### src/rtl/bib_yanitlayici_pkg.sv
// Shared definitions for the bus responder: FSM states, address regions and the region decoder.
package bib_yanitlayici_pkg;

  // Responder FSM states.
  typedef enum logic [1:0] {
    BOSTA       = 2'd0,
    BELLEK_OKU  = 2'd1,
    CEVRE_BEKLE = 2'd2,
    YANIT       = 2'd3
  } durum_t;

  // Decoded target region of a bus access.
  typedef enum logic [1:0] {
    BOLGE_HATA   = 2'd0,
    BOLGE_BELLEK = 2'd1,
    BOLGE_CEVRE  = 2'd2
  } bolge_t;

  // Upper address nibble that selects each region.
  localparam logic [3:0] BOLGE_BELLEK_KODU = 4'h4;
  localparam logic [3:0] BOLGE_CEVRE_KODU  = 4'h2;

  // Timeout counter width; the wait limit saturates at its maximum.
  localparam int unsigned SAYAC_BIT = 8;

  // Map the top address nibble to a region; anything unmapped is a bus error.
  function automatic bolge_t bolge_coz(input logic [3:0] ust_nibble);
    bolge_t sonuc;
    sonuc = BOLGE_HATA;
    if (ust_nibble == BOLGE_BELLEK_KODU) begin
      sonuc = BOLGE_BELLEK;
    end else if (ust_nibble == BOLGE_CEVRE_KODU) begin
      sonuc = BOLGE_CEVRE;
    end
    return sonuc;
  endfunction

endpackage

### src/rtl/bib_yanitlayici_zaman_asimi_sayaci.sv
// Peripheral wait counter: counts cycles while enabled and flags the last allowed wait cycle.
module zaman_asimi_sayaci
  import bib_yanitlayici_pkg::*;
#(
  parameter int unsigned ZAMAN_ASIMI = 255
) (
  input  logic clk_i,
  input  logic rst_i,
  input  logic say_i,
  output logic doldu_o
);

  // Clamp the limit into the counter range; a limit of 0 behaves like 1.
  localparam int unsigned SINIR = (ZAMAN_ASIMI > 255) ? 255 :
                                  ((ZAMAN_ASIMI == 0) ? 1 : ZAMAN_ASIMI);
  localparam logic [SAYAC_BIT-1:0] SON = SAYAC_BIT'(SINIR - 1);

  logic [SAYAC_BIT-1:0] sayac_q;

  // Count wait cycles; cleared whenever the responder is not waiting.
  always_ff @(posedge clk_i) begin
    if (rst_i || !say_i) begin
      sayac_q <= '0;
    end else if (sayac_q != {SAYAC_BIT{1'b1}}) begin
      sayac_q <= sayac_q + 1'b1;
    end
  end

  // High in the final wait cycle, so the FSM can leave on the following edge.
  always_comb begin
    doldu_o = say_i && (sayac_q == SON);
  end

endmodule

### src/rtl/bib_yanitlayici.sv
// Bus responder: routes master accesses to on-chip SRAM or a peripheral port, or flags a bus error.
module bib_yanitlayici
  import bib_yanitlayici_pkg::*;
#(
  parameter int unsigned BELLEK_ADR_BIT = 16,
  parameter int unsigned ZAMAN_ASIMI    = 255
) (
  input  logic                      clk_i,
  input  logic                      rst_i,
  input  logic                      bib_sec_i,
  input  logic [31:0]               bib_adr_i,
  input  logic [31:0]               bib_veri_i,
  input  logic [3:0]                bib_veri_maske_i,
  output logic [31:0]               bib_veri_o,
  output logic                      bib_durdur_o,
  output logic                      bram_en_o,
  output logic [3:0]                bram_yaz_maske_o,
  output logic [BELLEK_ADR_BIT-1:0] bram_adr_o,
  output logic [31:0]               bram_veri_o,
  input  logic [31:0]               bram_veri_i,
  output logic                      cevre_gecerli_o,
  output logic [31:0]               cevre_adr_o,
  output logic [31:0]               cevre_veri_o,
  output logic [3:0]                cevre_maske_o,
  input  logic                      cevre_hazir_i,
  input  logic [31:0]               cevre_veri_i,
  output logic                      hata_o
);

  durum_t      durum_q, durum_d;
  logic [31:0] yanit_q, yanit_d;     // response being prepared for the current access
  logic [31:0] son_q;                // last response actually delivered to the master
  logic        hata_q, hata_d;
  logic        iptal_q, iptal_d;     // master gave up on the in-flight peripheral access
  logic [31:0] cevre_adr_q, cevre_adr_d;
  logic [31:0] cevre_veri_q, cevre_veri_d;
  logic [3:0]  cevre_maske_q, cevre_maske_d;

  logic        bram_en;
  logic [3:0]  bram_maske;
  logic        tamam;
  logic        doldu;
  logic        iptal;
  bolge_t      bolge;
  logic        unused_adr;

  assign bolge = bolge_coz(bib_adr_i[31:28]);
  assign tamam = (durum_q == YANIT) && bib_sec_i;
  assign iptal = iptal_q || !bib_sec_i;
  // Byte-lane bits and out-of-window bits are intentionally ignored.
  assign unused_adr = ^bib_adr_i;

  zaman_asimi_sayaci #(
    .ZAMAN_ASIMI(ZAMAN_ASIMI)
  ) u_zaman_asimi_sayaci (
    .clk_i  (clk_i),
    .rst_i  (rst_i),
    .say_i  (durum_q == CEVRE_BEKLE),
    .doldu_o(doldu)
  );

  // Next-state, response capture and SRAM strobes.
  always_comb begin
    durum_d       = durum_q;
    yanit_d       = yanit_q;
    hata_d        = 1'b0;
    iptal_d       = iptal_q;
    cevre_adr_d   = cevre_adr_q;
    cevre_veri_d  = cevre_veri_q;
    cevre_maske_d = cevre_maske_q;
    bram_en       = 1'b0;
    bram_maske    = 4'b0000;

    unique case (durum_q)
      BOSTA: begin
        iptal_d = 1'b0;
        if (bib_sec_i) begin
          case (bolge)
            BOLGE_BELLEK: begin
              bram_en = 1'b1;
              if (bib_veri_maske_i != 4'b0000) begin
                bram_maske = bib_veri_maske_i;
                yanit_d    = '0;
                durum_d    = YANIT;
              end else begin
                durum_d = BELLEK_OKU;
              end
            end
            BOLGE_CEVRE: begin
              cevre_adr_d   = bib_adr_i;
              cevre_veri_d  = bib_veri_i;
              cevre_maske_d = bib_veri_maske_i;
              durum_d       = CEVRE_BEKLE;
            end
            default: begin
              // Error region: no side effects, zero data, one error pulse.
              yanit_d = '0;
              hata_d  = 1'b1;
              durum_d = YANIT;
            end
          endcase
        end
      end

      BELLEK_OKU: begin
        // The SRAM read has completed either way; only keep it if the master still waits.
        if (bib_sec_i) begin
          yanit_d = bram_veri_i;
          durum_d = YANIT;
        end else begin
          durum_d = BOSTA;
        end
      end

      CEVRE_BEKLE: begin
        if (!bib_sec_i) begin
          iptal_d = 1'b1;
        end
        if (cevre_hazir_i) begin
          if (iptal) begin
            iptal_d = 1'b0;
            durum_d = BOSTA;
          end else begin
            yanit_d = (cevre_maske_q == 4'b0000) ? cevre_veri_i : '0;
            durum_d = YANIT;
          end
        end else if (doldu) begin
          if (iptal) begin
            iptal_d = 1'b0;
            durum_d = BOSTA;
          end else begin
            yanit_d = '0;
            hata_d  = 1'b1;
            durum_d = YANIT;
          end
        end
      end

      YANIT: begin
        // Either the completion cycle or an abandoned response; both end the access.
        durum_d = BOSTA;
      end

      default: begin
        durum_d = BOSTA;
      end
    endcase
  end

  // State and response registers with synchronous reset.
  always_ff @(posedge clk_i) begin
    if (rst_i) begin
      durum_q       <= BOSTA;
      yanit_q       <= '0;
      son_q         <= '0;
      hata_q        <= 1'b0;
      iptal_q       <= 1'b0;
      cevre_adr_q   <= '0;
      cevre_veri_q  <= '0;
      cevre_maske_q <= '0;
    end else begin
      durum_q       <= durum_d;
      yanit_q       <= yanit_d;
      hata_q        <= hata_d;
      iptal_q       <= iptal_d;
      cevre_adr_q   <= cevre_adr_d;
      cevre_veri_q  <= cevre_veri_d;
      cevre_maske_q <= cevre_maske_d;
      if (tamam) begin
        son_q <= yanit_q;
      end
    end
  end

  // Output drive; SRAM strobes are combinational and suppressed while in reset.
  always_comb begin
    bib_veri_o       = tamam ? yanit_q : son_q;
    bib_durdur_o     = bib_sec_i && (rst_i || (durum_q != YANIT));
    bram_en_o        = bram_en && !rst_i;
    bram_yaz_maske_o = rst_i ? 4'b0000 : bram_maske;
    bram_adr_o       = bib_adr_i[BELLEK_ADR_BIT+1:2];
    bram_veri_o      = bib_veri_i;
    cevre_gecerli_o  = (durum_q == CEVRE_BEKLE);
    cevre_adr_o      = cevre_adr_q;
    cevre_veri_o     = cevre_veri_q;
    cevre_maske_o    = cevre_maske_q;
    hata_o           = hata_q;
  end

endmodule

### config.mk
export PLATFORM = ihp-sg13g2
export DESIGN_NAME = bib_yanitlayici
export DESIGN_NICKNAME = d
export VERILOG_FILES = /design/src/rtl/bib_yanitlayici_pkg.sv /design/src/rtl/bib_yanitlayici_zaman_asimi_sayaci.sv /design/src/rtl/bib_yanitlayici.sv
export SDC_FILE = /design/constraint.sdc
export NUM_CORES = 1
export LEC_CHECK = 0
export BUFFER_PORTS_ARGS = -buffer_cell sg13g2_buf_2
export CELL_PAD_IN_SITES_DETAIL_PLACEMENT = 1
export CELL_PAD_IN_SITES_GLOBAL_PLACEMENT = 1
export CORE_ASPECT_RATIO = 1.1
export CORE_MARGIN = 20
export CORE_UTILIZATION = 40
export DETAILED_ROUTE_END_ITERATION = 8
export GPL_ROUTABILITY_DRIVEN = 0
export GPL_TIMING_DRIVEN = 1
export PLACE_DENSITY = 0.83
export SLEW_MARGIN = 5
export SYNTH_ARGS = -nofsm -noshare
export SYNTH_HDL_FRONTEND = slang
export SYNTH_HIERARCHICAL = 1
export SYNTH_SLANG_ARGS = --single-unit
### constraint.sdc
create_clock -name clk_i -period 2.9 [get_ports clk_i]
set_clock_uncertainty 0.1 [all_clocks]
set_input_delay 0.58 -clock clk_i [delete_from_list [all_inputs] [get_ports clk_i]]
set_output_delay 0.58 -clock clk_i [all_outputs]
set_load 0.03 [all_outputs]
==> results of run 1 <==
stage by stage:
stage	setup WS (ps)	area [um2]	total power, mW
floorplan	755	13400	3.22
global placement	711	15500	3.33
detailed placement	667	15500	3.35
CTS	639	17100	5.73
global route	499	17100	5.89
finish	665	17100	5.70
synthesized netlist by cell type (8+ instances only):
cell type  number
o21ai_1        37
nand2_1       166
buf_2          23
nor3_1          8
and2_1         11
a221oi_1       65
dfrbpq_1      144
inv_1          38
a21oi_1        75
nor2_1          8
buf_1          76
nor2b_1        37
sequential cells by signal (all words and copies together), names as in the netlist:
name                          cells
hata_o                            1
durum_q                           2
cevre_maske_o                     4
cevre_veri_o                     32
iptal_q                           1
u_zaman_asimi_sayaci/sayac_q      8
cevre_adr_o                      32
yanit_q                          32
son_q                            32
worst max path at each step:
| stage | startpoint | endpoint | depth (start not counted) |
|---|---|---|---|
| 2_1_floorplan | bib_adr_i[31] | bram_yaz_maske_o[0] | 4 |
| 3_3_place_gp | bib_sec_i | bib_veri_o[21] | 8 |
| 3_5_place_dp | bib_sec_i | bib_veri_o[21] | 7 |
| 4_1_cts | bib_sec_i | bib_veri_o[21] | 7 |
| 5_1_grt | durum_q[0] | bib_veri_o[17] | 6 |
| 6_report | bib_sec_i | bib_veri_o[19] | 8 |
layout by cell type (no fill, tap or decap), types with 3 or more instances in the layout:
cell type	instances
buf_2	294
nand2_1	166
dfrbpq_1	144
tiehi	144
a21oi_1	75
buf_1	73
a221oi_1	65
inv_1	54
o21ai_1	37
nor2b_1	37
buf_8	33
buf_16	16
and2_1	11
nor3_1	8
nor2_1	8
nand3_1	6
or2_1	3
nand4_1	3
cell type report:
| type | instances | area share (%) |
|---|---|---|
| sequential | 144 | 41.2 |
| multi-input combinational | 435 | 23.6 |
| timing repair buffer | 367 | 18.7 |
| clock buffer | 49 | 8.78 |
| tie | 144 | 6.10 |
| inverter | 38 | 1.21 |
| clock inverter | 16 | 0.508 |
per-layer routing:
| metal | up-vias | GRT usage [%] | routed length (um) |
|---|---|---|---|
| Metal1 | 3318 | - | - |
| Metal2 | 2776 | 23.1 | 17500 |
| Metal3 | 47 | 15.9 | 15700 |
| Metal4 | 0 | 0 | 251 |
| Metal5 | - | 0 | 0 |
report_power, final:
group	internal, mW	switching [mW]	total, mW
clock network	1.65	0.715	2.37
logic	0.169	0.314	0.483
registers	2.82	0.0245	2.85
total	4.64	1.05	5.70
critical path, cell delays in order:
cell and delay, ps:
buf_2 90, nand3_1 60, buf_2 150, buf_1 150, buf_1 190, nand2_1 100, o21ai_1 70, buf_2 150
logic make-up after synthesis:
group,Yosys count,synth area share (%)
buffers and inverters,146,10.2
other,2,0.117
DFF,144,57.0
AOI/OAI and AO/OA,180,16.2
and+or+nand+nor,255,16.5
==> summary.txt, run 1 <==
Worst-Skew Late Latency: 370 ps
Hold Fails Final Rpt: 0
Post-layout nets: 1315
Share of the synthesized area in the top cell type: 57.0%
Worst hold endpoint: cevre_adr_o[28]
Warnings from Yosys: 4
CTS tree: done
Synthesized flop and latch total: 144
Placeable Area: 30300 um2
Critical path required time: 2220 ps
CTS-repair resized insts: 0
Hold Slack: 169 ps
Vias in the first global route: 6969
Worst Path Arrival: 1550 ps
Worst Hold Class: reg2reg
Dpl cells: 1128
Slew @ Worst Pin: 493 ps
Final cell utilization of the core: 56.5%
Antenna-violating nets left: 0
Slew HR: 80.3%
Cell Area, Synth: 12400 um2
Final HPWL DP: 27500 um
Worst r2r path cells: 10
Sequential area share after synthesis: 57.0%
Avg Inst Size Synth: 17.0 um2
Crit path kind: in2out
Number of buffers on the longest clock path: 3
Cell leakage power: 808 nW
Largest net degree at the start of global routing: 17
Tap Cells: 0
Drt total wl: 33400 um
GRT overflow: 0
Ratio of cells with drive above 1 in the final layout: 29.4%
FMAX: 447 MHz
R2r endpoint: yanit_q[23]
Hold path depth: 1
Row cnt: 48
Synth unique cells: 30
Die Footprint: 46600 um2
Wirelength per Cell: 28.0 um
Setup TNS: 0 ps
Tcrit/Tclk final: 77.1%
Synth Flop Type: dfrbpq_1
Post-Layout Cell Count: 1193
IO Port Bufs: 291
I/O pins: 292
Die height: 224 um
DR pass1 iterations: 4
Gr usage total: 9.60%
Area grow syn2layout: 38.6%
Max Cap Viol: 0
Worst-path fanout max: 8
CTS Root Cell: buf_8
Setup slack, reg-to-reg: 810 ps
Max-fanout violation count: 1
Ant diodes: 0
Multi-input logic area: 4040 um2
Hold_sp: cevre_adr_o[28]
Fill cells: 2099
Final Max Tran Viols: 0
Clock sink total: 144
H-Tree Depth: 5
Final setup viols: 0
Synth top area cells: dfrbpq_1 (57%), nand2_1 (9.7%), a221oi_1 (7.6%)
CP startpoint kind: input pin
RSZ-0062 raised after global routing: no
Minimum clock period: 2230 ps
Vias/cell: 5.15
Setup crit end kind: output pin
Vias post-DR: 6141
Post-CTS setup buffer count: 0
Initial core utilization: 40.8%
DRC: 0
Flip-flop and latch area: 7050 um2
Biggest area consumer among synthesized cells: dfrbpq_1
PwrDens: 332 nW/um2
Syn Inst Count: 727
Global-route wire length before repair: 50300 um
Die X: 208 um
TritonCTS buffer count: 49
Worst-path clk slew: 20 ps
Initial antenna violation count: 0
VDD IR max: 0.0282 V
Worst R2R Start: durum_q[1]
Iter 0 DRT Violations: 318
Failing checks: max-fanout violations
Status: complete, but fails checks
CTS Hold Bufs: 0
(Power assumes the default switching activity.)
==> run 2: changes to the inputs <==
--- a/config.mk
+++ b/config.mk
@@ -10,11 +10,11 @@
 export CELL_PAD_IN_SITES_GLOBAL_PLACEMENT = 1
 export CORE_ASPECT_RATIO = 1.1
 export CORE_MARGIN = 20
-export CORE_UTILIZATION = 40
+export CORE_UTILIZATION = 35
 export DETAILED_ROUTE_END_ITERATION = 8
 export GPL_ROUTABILITY_DRIVEN = 0
 export GPL_TIMING_DRIVEN = 1
-export PLACE_DENSITY = 0.83
+export PLACE_DENSITY = 0.76
 export SLEW_MARGIN = 5
 export SYNTH_ARGS = -nofsm -noshare
 export SYNTH_HDL_FRONTEND = slang
==> constraint.sdc (replaced) <==
create_clock -name clk_i -period 1.95 [get_ports clk_i]
set_clock_uncertainty 0.1 [all_clocks]
set_input_delay 0.39 -clock clk_i [delete_from_list [all_inputs] [get_ports clk_i]]
set_output_delay 0.39 -clock clk_i [all_outputs]
set_load 0.03 [all_outputs]
==> run 2 against run 1 <==
The run still ends with max-fanout violations unresolved. Clock-buffer cell count unchanged. Total power grew 49%. Final cell count grew 1.3%. First-iteration DRC count is 14% lower. Clock power up 49%. Wire length is 0.57% higher. Register-to-register slack lost 620 ps. Die area is 12% higher. Via count fell by 0.41%. Flip-flop and latch count unchanged. Combinational power increased by 52%. Non-clock buffer count rose by 16.
==> summary.txt, run 2 (synthesized netlist as in run 1, its figures left out) <==
Status: complete, but fails checks
Failing checks: max-fanout violations
Final Max Tran Viols: 0 (unchanged)
CP Buf/Inv Count: 4 (-1)
Vias post-DR: 6116 (-0.41%)
Max-fanout violation count: 1 (unchanged)
CP startpoint kind: register
Switching Share: 18.5% (+0.027 points)
Most frequent cells in the layout: buf_2 (302), nand2_1 (166), tiehi (144), dfrbpq_1 (142), a21oi_1 (75)
Critical path's top delay family: buffers and inverters
TritonCTS buffer count: 49 (unchanged)
Drt total wl: 33600 um (+0.57%)
Critical-path cell list: nand3_1 > buf_4 > buf_4 > buf_1 > o21ai_1 > buf_2
Worst-path clk slew: 30 ps (about the same)
Sequential share of power: 49.8% (-0.2 points)
Most used cell, CP: buf_4
Int Pwr: 6.92 mW (+49%)
Setup slack, reg-to-reg: 190 ps (-620 ps)
Clock sink total: 144 (unchanged)
FMAX: 543 MHz
Worst Path Arrival: 1350 ps (-200 ps)
Comb power frac: 8.7% (+0.2 points)
Largest net degree at the start of global routing: 17 (unchanged)
Hold_sp: bib_adr_i[21]
Worst-path fanout max: 8 (unchanged)
DRC: 0 (unchanged)
Final HPWL DP: 27700 um (+0.82%)
Net Sw Power: 1.57 mW (+49%)
Crit path kind: reg2out
GRT overflow: 0 (unchanged)
Antenna-violating nets left: 0 (unchanged)
Slew HR: 90.4% (+10 points)
Worst Hold Class: in2reg
Initial antenna violation count: 0 (unchanged)
Final setup viols: 0 (unchanged)
Number of buffers on the longest clock path: 3 (unchanged)
Cell leakage power: 1060 nW (+31%)
H-Tree Depth: 5 (unchanged)
Die X: 219 um (+5.6%)
Area grow syn2layout: 40.2%
Commonest non-fill, non-tap cell in the layout: buf_2
Setup TNS: 0 ps (unchanged)
Placed instance area: 15700 um2 (+1.0%)
Setup crit end kind: output pin
Metal2 wire length: 16500 um (-5.9%)
Metal3 Wirelength: 17000 um (+8.8%)
Hold Slack: 93.3 ps (-76.0 ps)
Initial core utilization: 35.8% (-5.0 points)
CP max-delay cell: dfrbpq_2
Slew @ Worst Pin: 241 ps (-252 ps)
Metal4 wire len: 101 um (-60%)
Placeable Area: 34500 um2 (+14%)
Worst-Skew Late Latency: 370 ps (about the same)
Vias in the first global route: 6917 (-0.75%)
Dpl cells: 1141 (+1.2%)
Global-route wire length before repair: 50200 um (-0.26%)
RSZ-0062 raised after global routing: yes
Hold Fails Final Rpt: 0 (unchanged)
Ant diodes: 0 (unchanged)
Die Footprint: 52000 um2 (+12%)
Max incr delay on CP: 230 ps (+40 ps)
CTS Hold Bufs: 0 (unchanged)
Worst hold endpoint: cevre_adr_o[21]
CTS tree: done
DR pass1 iterations: 4 (unchanged)
Worst r2r path cells: 10 (unchanged)
Max Cap Viol: 0 (unchanged)
Ratio of cells with drive above 1 in the final layout: 30.6% (+1.2 points)
Hold path depth: 3 (+2)
R2r endpoint: yanit_q[11]
Die height: 237 um (+5.7%)
Wirelength per Cell: 27.8 um (-0.77%)
Gr usage total: 8.59% (-1.0 points)
Tap Cells: 0 (unchanged)
Row cnt: 51 (+6.3%)
I/O pins: 292 (unchanged)
Critical path required time: 1460 ps (-760 ps)
PwrDens: 490 nW/um2 (+47%)
IO Port Bufs: 291 (unchanged)
Fill cells: 2435 (+16%)
Post-layout nets: 1331 (+1.2%)
Post-Layout Cell Count: 1209 (+1.3%)
Worst R2R Start: u_zaman_asimi_sayaci/sayac_q[4]
Vias/cell: 5.06 (-1.7%)
Minimum clock period: 1840 ps
Share of total power in the clock network: 41.5% (about the same)
Tcrit/Tclk final: 94.4%
CTS Root Cell: buf_8
Final Instance Area: 17300 um2 (+1.2%)
Iter 0 DRT Violations: 275 (-14%)
VDD IR max: 0.00589 V (-79%)
## run 2: changes by cell type in the layout (fill, tap and decap cells not counted), sizes merged
| cell | previous run | this run |
|---|---|---|
| buf | 416 | 432 |
## run 2: how the worst max path moves through the flow
stage	start	to	slack, ps	cells after the start
2_1_floorplan	bib_adr_i[31]	bram_yaz_maske_o[0]	180	4
3_3_place_gp	bib_veri_maske_i[3]	yanit_q[9]	140	7
3_5_place_dp	u_zaman_asimi_sayaci/sayac_q[4]	yanit_q[18]	80	10
4_1_cts	durum_q[0]	bib_veri_o[29]	60	6
5_1_grt	durum_q[0]	bib_veri_o[30]	-7	6
6_report	durum_q[0]	bib_veri_o[3]	110	6
## run 2: final cells by class
cell class / count / area [um2] / area share [%]
Sequential cell: 144 / 7060 / 40.7
Multi-Input combinational cell: 435 / 4050 / 23.3
Timing Repair Buffer: 383 / 3390 / 19.6
Clock buffer: 49 / 1500 / 8.67
Tie cell: 144 / 1050 / 6.03
Inverter: 38 / 207 / 1.19
Clock inverter: 16 / 87.1 / 0.502
## run 2: power by group through the flow
stage | logic (mW) | registers, mW | clock network, mW
floorplan | 0.516 | 4.27 | 0
global placement | 0.717 | 4.26 | 0
detailed placement | 0.731 | 4.26 | 0
CTS | 0.736 | 4.23 | 3.58
global route | 0.816 | 4.24 | 3.72
finish | 0.736 | 4.23 | 3.53
## run 2: per-stage QoR
step / total power, mW / setup WS, ps / util [%]
2_1_floorplan: 4.78 / 185 / -
3_3_place_gp: 4.98 / 144 / 45.5
3_5_place_dp: 5.00 / 78.2 / 45.5
4_1_cts: 8.55 / 56.1 / 50.1
5_1_grt: 8.78 / -6.77 / 50.2
6_report: 8.50 / 109 / 50.2
## run 2: layer usage
layer	share of wire [%]	GRT usage, %	vias up
Metal1	-	-	3355
Metal2	49	19.7	2735
Metal3	51	15.1	26
Metal4	0.30	0	0
Metal5	0	0	-
## run 2: timing repair
action / in CTS / in global routing
setup endpoints to repair: 8 / 33
pin swaps: 0 / 4
setup buffers: 0 / 3
gates resized for setup: 3 / 8
## run 2: tightest hold or removal path, delay by kind of cell
family	cells	cell delay [ps]
buffers and inverters	1	60
AO/OA/AOI/OAI	1	50
AND/OR/NAND/NOR	1	30
==> run 3: changes to the inputs <==
--- a/config.mk
+++ b/config.mk
@@ -8,12 +8,12 @@
 export BUFFER_PORTS_ARGS = -buffer_cell sg13g2_buf_2
 export CELL_PAD_IN_SITES_DETAIL_PLACEMENT = 1
 export CELL_PAD_IN_SITES_GLOBAL_PLACEMENT = 1
-export CORE_ASPECT_RATIO = 1.1
 export CORE_MARGIN = 20
 export CORE_UTILIZATION = 35
 export DETAILED_ROUTE_END_ITERATION = 8
 export GPL_ROUTABILITY_DRIVEN = 0
 export GPL_TIMING_DRIVEN = 1
+export HOLD_SLACK_MARGIN = 0.02
 export PLACE_DENSITY = 0.76
 export SLEW_MARGIN = 5
 export SYNTH_ARGS = -nofsm -noshare
==> run 3 against run 2 <==
The run still ends with max-fanout violations unresolved. Flip-flop and latch count is the same. Clock-buffer cell count is the same. Design area grew 0.67%. Clock power is essentially flat. Critical path type unchanged. Largest cell class unchanged. Highest routed layer unchanged.
==> summary.txt, run 3 (synthesized netlist as in run 1, its figures left out) <==
Row cnt: 49 (-3.9%)
Ratio of cells with drive above 1 in the final layout: 30.4% (-0.22 points)
Wirelength per Cell: 27.8 um (about the same)
IO Port Bufs: 291 (unchanged)
Post-Layout Cell Count: 1221 (+0.99%)
DP Worst Slack: 98.9 ps (+20.7 ps)
Global-route wire length before repair: 50300 um (+0.27%)
Setup crit end kind: output pin
Initial core utilization: 35.6% (-0.25 points)
Net Sw Power: 1.60 mW (+1.9%)
Drt total wl: 33900 um (+0.93%)
Hold Slack: 88.2 ps (-5.04 ps)
GRT overflow: 0 (unchanged)
Switching Share: 18.8% (+0.24 points)
Max Cap Viol: 0 (unchanged)
Vias in the first global route: 7024 (+1.5%)
Critical path required time: 1460 ps (about the same)
Worst-path fanout max: 8 (unchanged)
Final Max Tran Viols: 0 (unchanged)
Hold Fails Final Rpt: 0 (unchanged)
Comb power frac: 9.0% (+0.3 points)
DR pass1 iterations: 4 (unchanged)
CTS tree: done
Status: complete, but fails checks
Vias post-DR: 6162 (+0.75%)
Slew @ Worst Pin: 282 ps (+41.4 ps)
CTS Hold Bufs: 0 (unchanged)
Post-layout nets: 1343 (+0.90%)
Final HPWL DP: 27700 um (+0.16%)
Die X: 228 um (+4.0%)
Tap Cells: 0 (unchanged)
Initial antenna violation count: 0 (unchanged)
DRC: 0 (unchanged)
Final setup viols: 0 (unchanged)
VDD IR max: 0.0154 V (+160%)
Worst-path clk slew: 30 ps (about the same)
Dpl cells: 1140 (-0.088%)
Cell leakage power: 1070 nW (+0.58%)
Worst-Skew Late Latency: 380 ps (about the same)
Hold_sp: bib_adr_i[23]
Largest net degree at the start of global routing: 17 (unchanged)
Commonest non-fill, non-tap cell in the layout: buf_2
Gr busiest metal: Metal2
Die Footprint: 52000 um2 (about the same)
GRT Metal2 Usage: 19.4% (-0.37 points)
Slew HR: 88.7% (-1.7 points)
Vias/cell: 5.05 (-0.24%)
Antenna-violating nets left: 0 (unchanged)
Area grow syn2layout: 41.2%
Worst R2R Start: u_zaman_asimi_sayaci/sayac_q[4]
Global routing usage on Metal4: 0% (unchanged)
Minimum clock period: 1810 ps (-31.2 ps)
CP startpoint kind: register
Tcrit/Tclk final: 92.8% (-1.6 points)
Critical Path Source: durum_q[0]
Crit path kind: reg2out
TritonCTS buffer count: 49 (unchanged)
Most frequent cells in the layout: buf_2 (303), nand2_1 (166), tiehi (144), dfrbpq_1 (142), buf_1 (84)
I/O pins: 292 (unchanged)
Ant diodes: 0 (unchanged)
Failing checks: max-fanout violations
Die height: 228 um (-3.9%)
Gr usage total: 8.58% (about the same)
CTS Root Cell: buf_8
Total power: 8.55 mW (+0.63%)
Int Pwr: 6.94 mW (+0.33%)
Worst Hold Class: in2reg
Fill cells: 2453 (+0.74%)
Share of total power in the clock network: 41.5% (about the same)
Worst Path Arrival: 1320 ps (-30 ps)
Number of buffers on the longest clock path: 3 (unchanged)
Final cell utilization of the core: 50.2% (about the same)
Sequential share of power: 49.5% (-0.3 points)
Placeable Area: 34800 um2 (+0.72%)
Max-fanout violation count: 1 (unchanged)
Final WS setup: 140 ps (+31.2 ps)
PwrDens: 490 nW/um2 (about the same)
GR Layer Usage Metal3: 15.3% (+0.23 points)
FMAX: 552 MHz (+1.7%)
H-Tree Depth: 5 (unchanged)
Iter 0 DRT Violations: 272 (-1.1%)
Clock sink total: 144 (unchanged)
==> run 3: cell types whose count changed in the layout (fill, tap and decap cells not counted) <==
| cell | previous run | this run |
|---|---|---|
| buf_2 | 302 | 303 |
| buf_8 | 34 | 37 |
| buf_1 | 73 | 84 |
| buf_4 | 7 | 4 |
==> run 3: routing by layer <==
metal | wire, um | up-vias | share of wire (%)
Metal1 | - | 3368 | -
Metal2 | 16800 | 2752 | 49
Metal3 | 17000 | 42 | 50
Metal4 | 115 | 0 | 0.34
Metal5 | 0 | - | 0
==> run 3: final cells by class <==
type                       count  area, um2  share of cell area [%]
sequential                   144       7060                    40.4
multi-input combinational    435       4050                    23.2
timing repair buffer         395       3510                    20.1
clock buffer                  49       1500                    8.61
tie                          144       1050                    5.99
inverter                      38        207                    1.18
clock inverter                16       87.1                   0.499
==> run 3: what timing repair did <==
| action | in CTS | in global routing |
|---|---|---|
| pin swaps | 0 | 11 |
| endpoints found under the setup margin | 19 | 45 |
| setup buffers | 0 | 17 |
| gates resized for setup | 2 | 13 |
==> run 3: worst paths after layout <==
| check | end | slack, ps | cells past startpoint |
|---|---|---|---|
| max | bib_veri_o[22] | 140 | 6 |
| min | cevre_adr_o[23] | 90 | 3 |
| max reg2reg | yanit_q[4] | 160 | 10 |
| min reg2reg | cevre_adr_o[31] | 170 | 1 |
==> run 3: worst max-delay path, stage by stage (launching register included) <==
cell,delay [ps]
dfrbpq_2,220
nand3_1,110
buf_8,120
buf_8,90
buf_2,110
o21ai_1,140
buf_2,150
==> run 3: metrics by stage <==
stage          area [um2]  setup TNS, ps
6_report            17500              0
5_1_grt             17500          -29.1
4_1_cts             17300              0
3_5_place_dp        15700              0
3_3_place_gp        15700              0
2_1_floorplan       13400              0
==> run 3: power groups by stage <==
stage	Combinational, mW	Clock (mW)	Sequential (mW)
5_1_grt	0.848	3.76	4.24
4_1_cts	0.746	3.60	4.24
6_report	0.767	3.55	4.23
2_1_floorplan	0.516	0	4.27
3_3_place_gp	0.732	0	4.26
3_5_place_dp	0.745	0	4.26
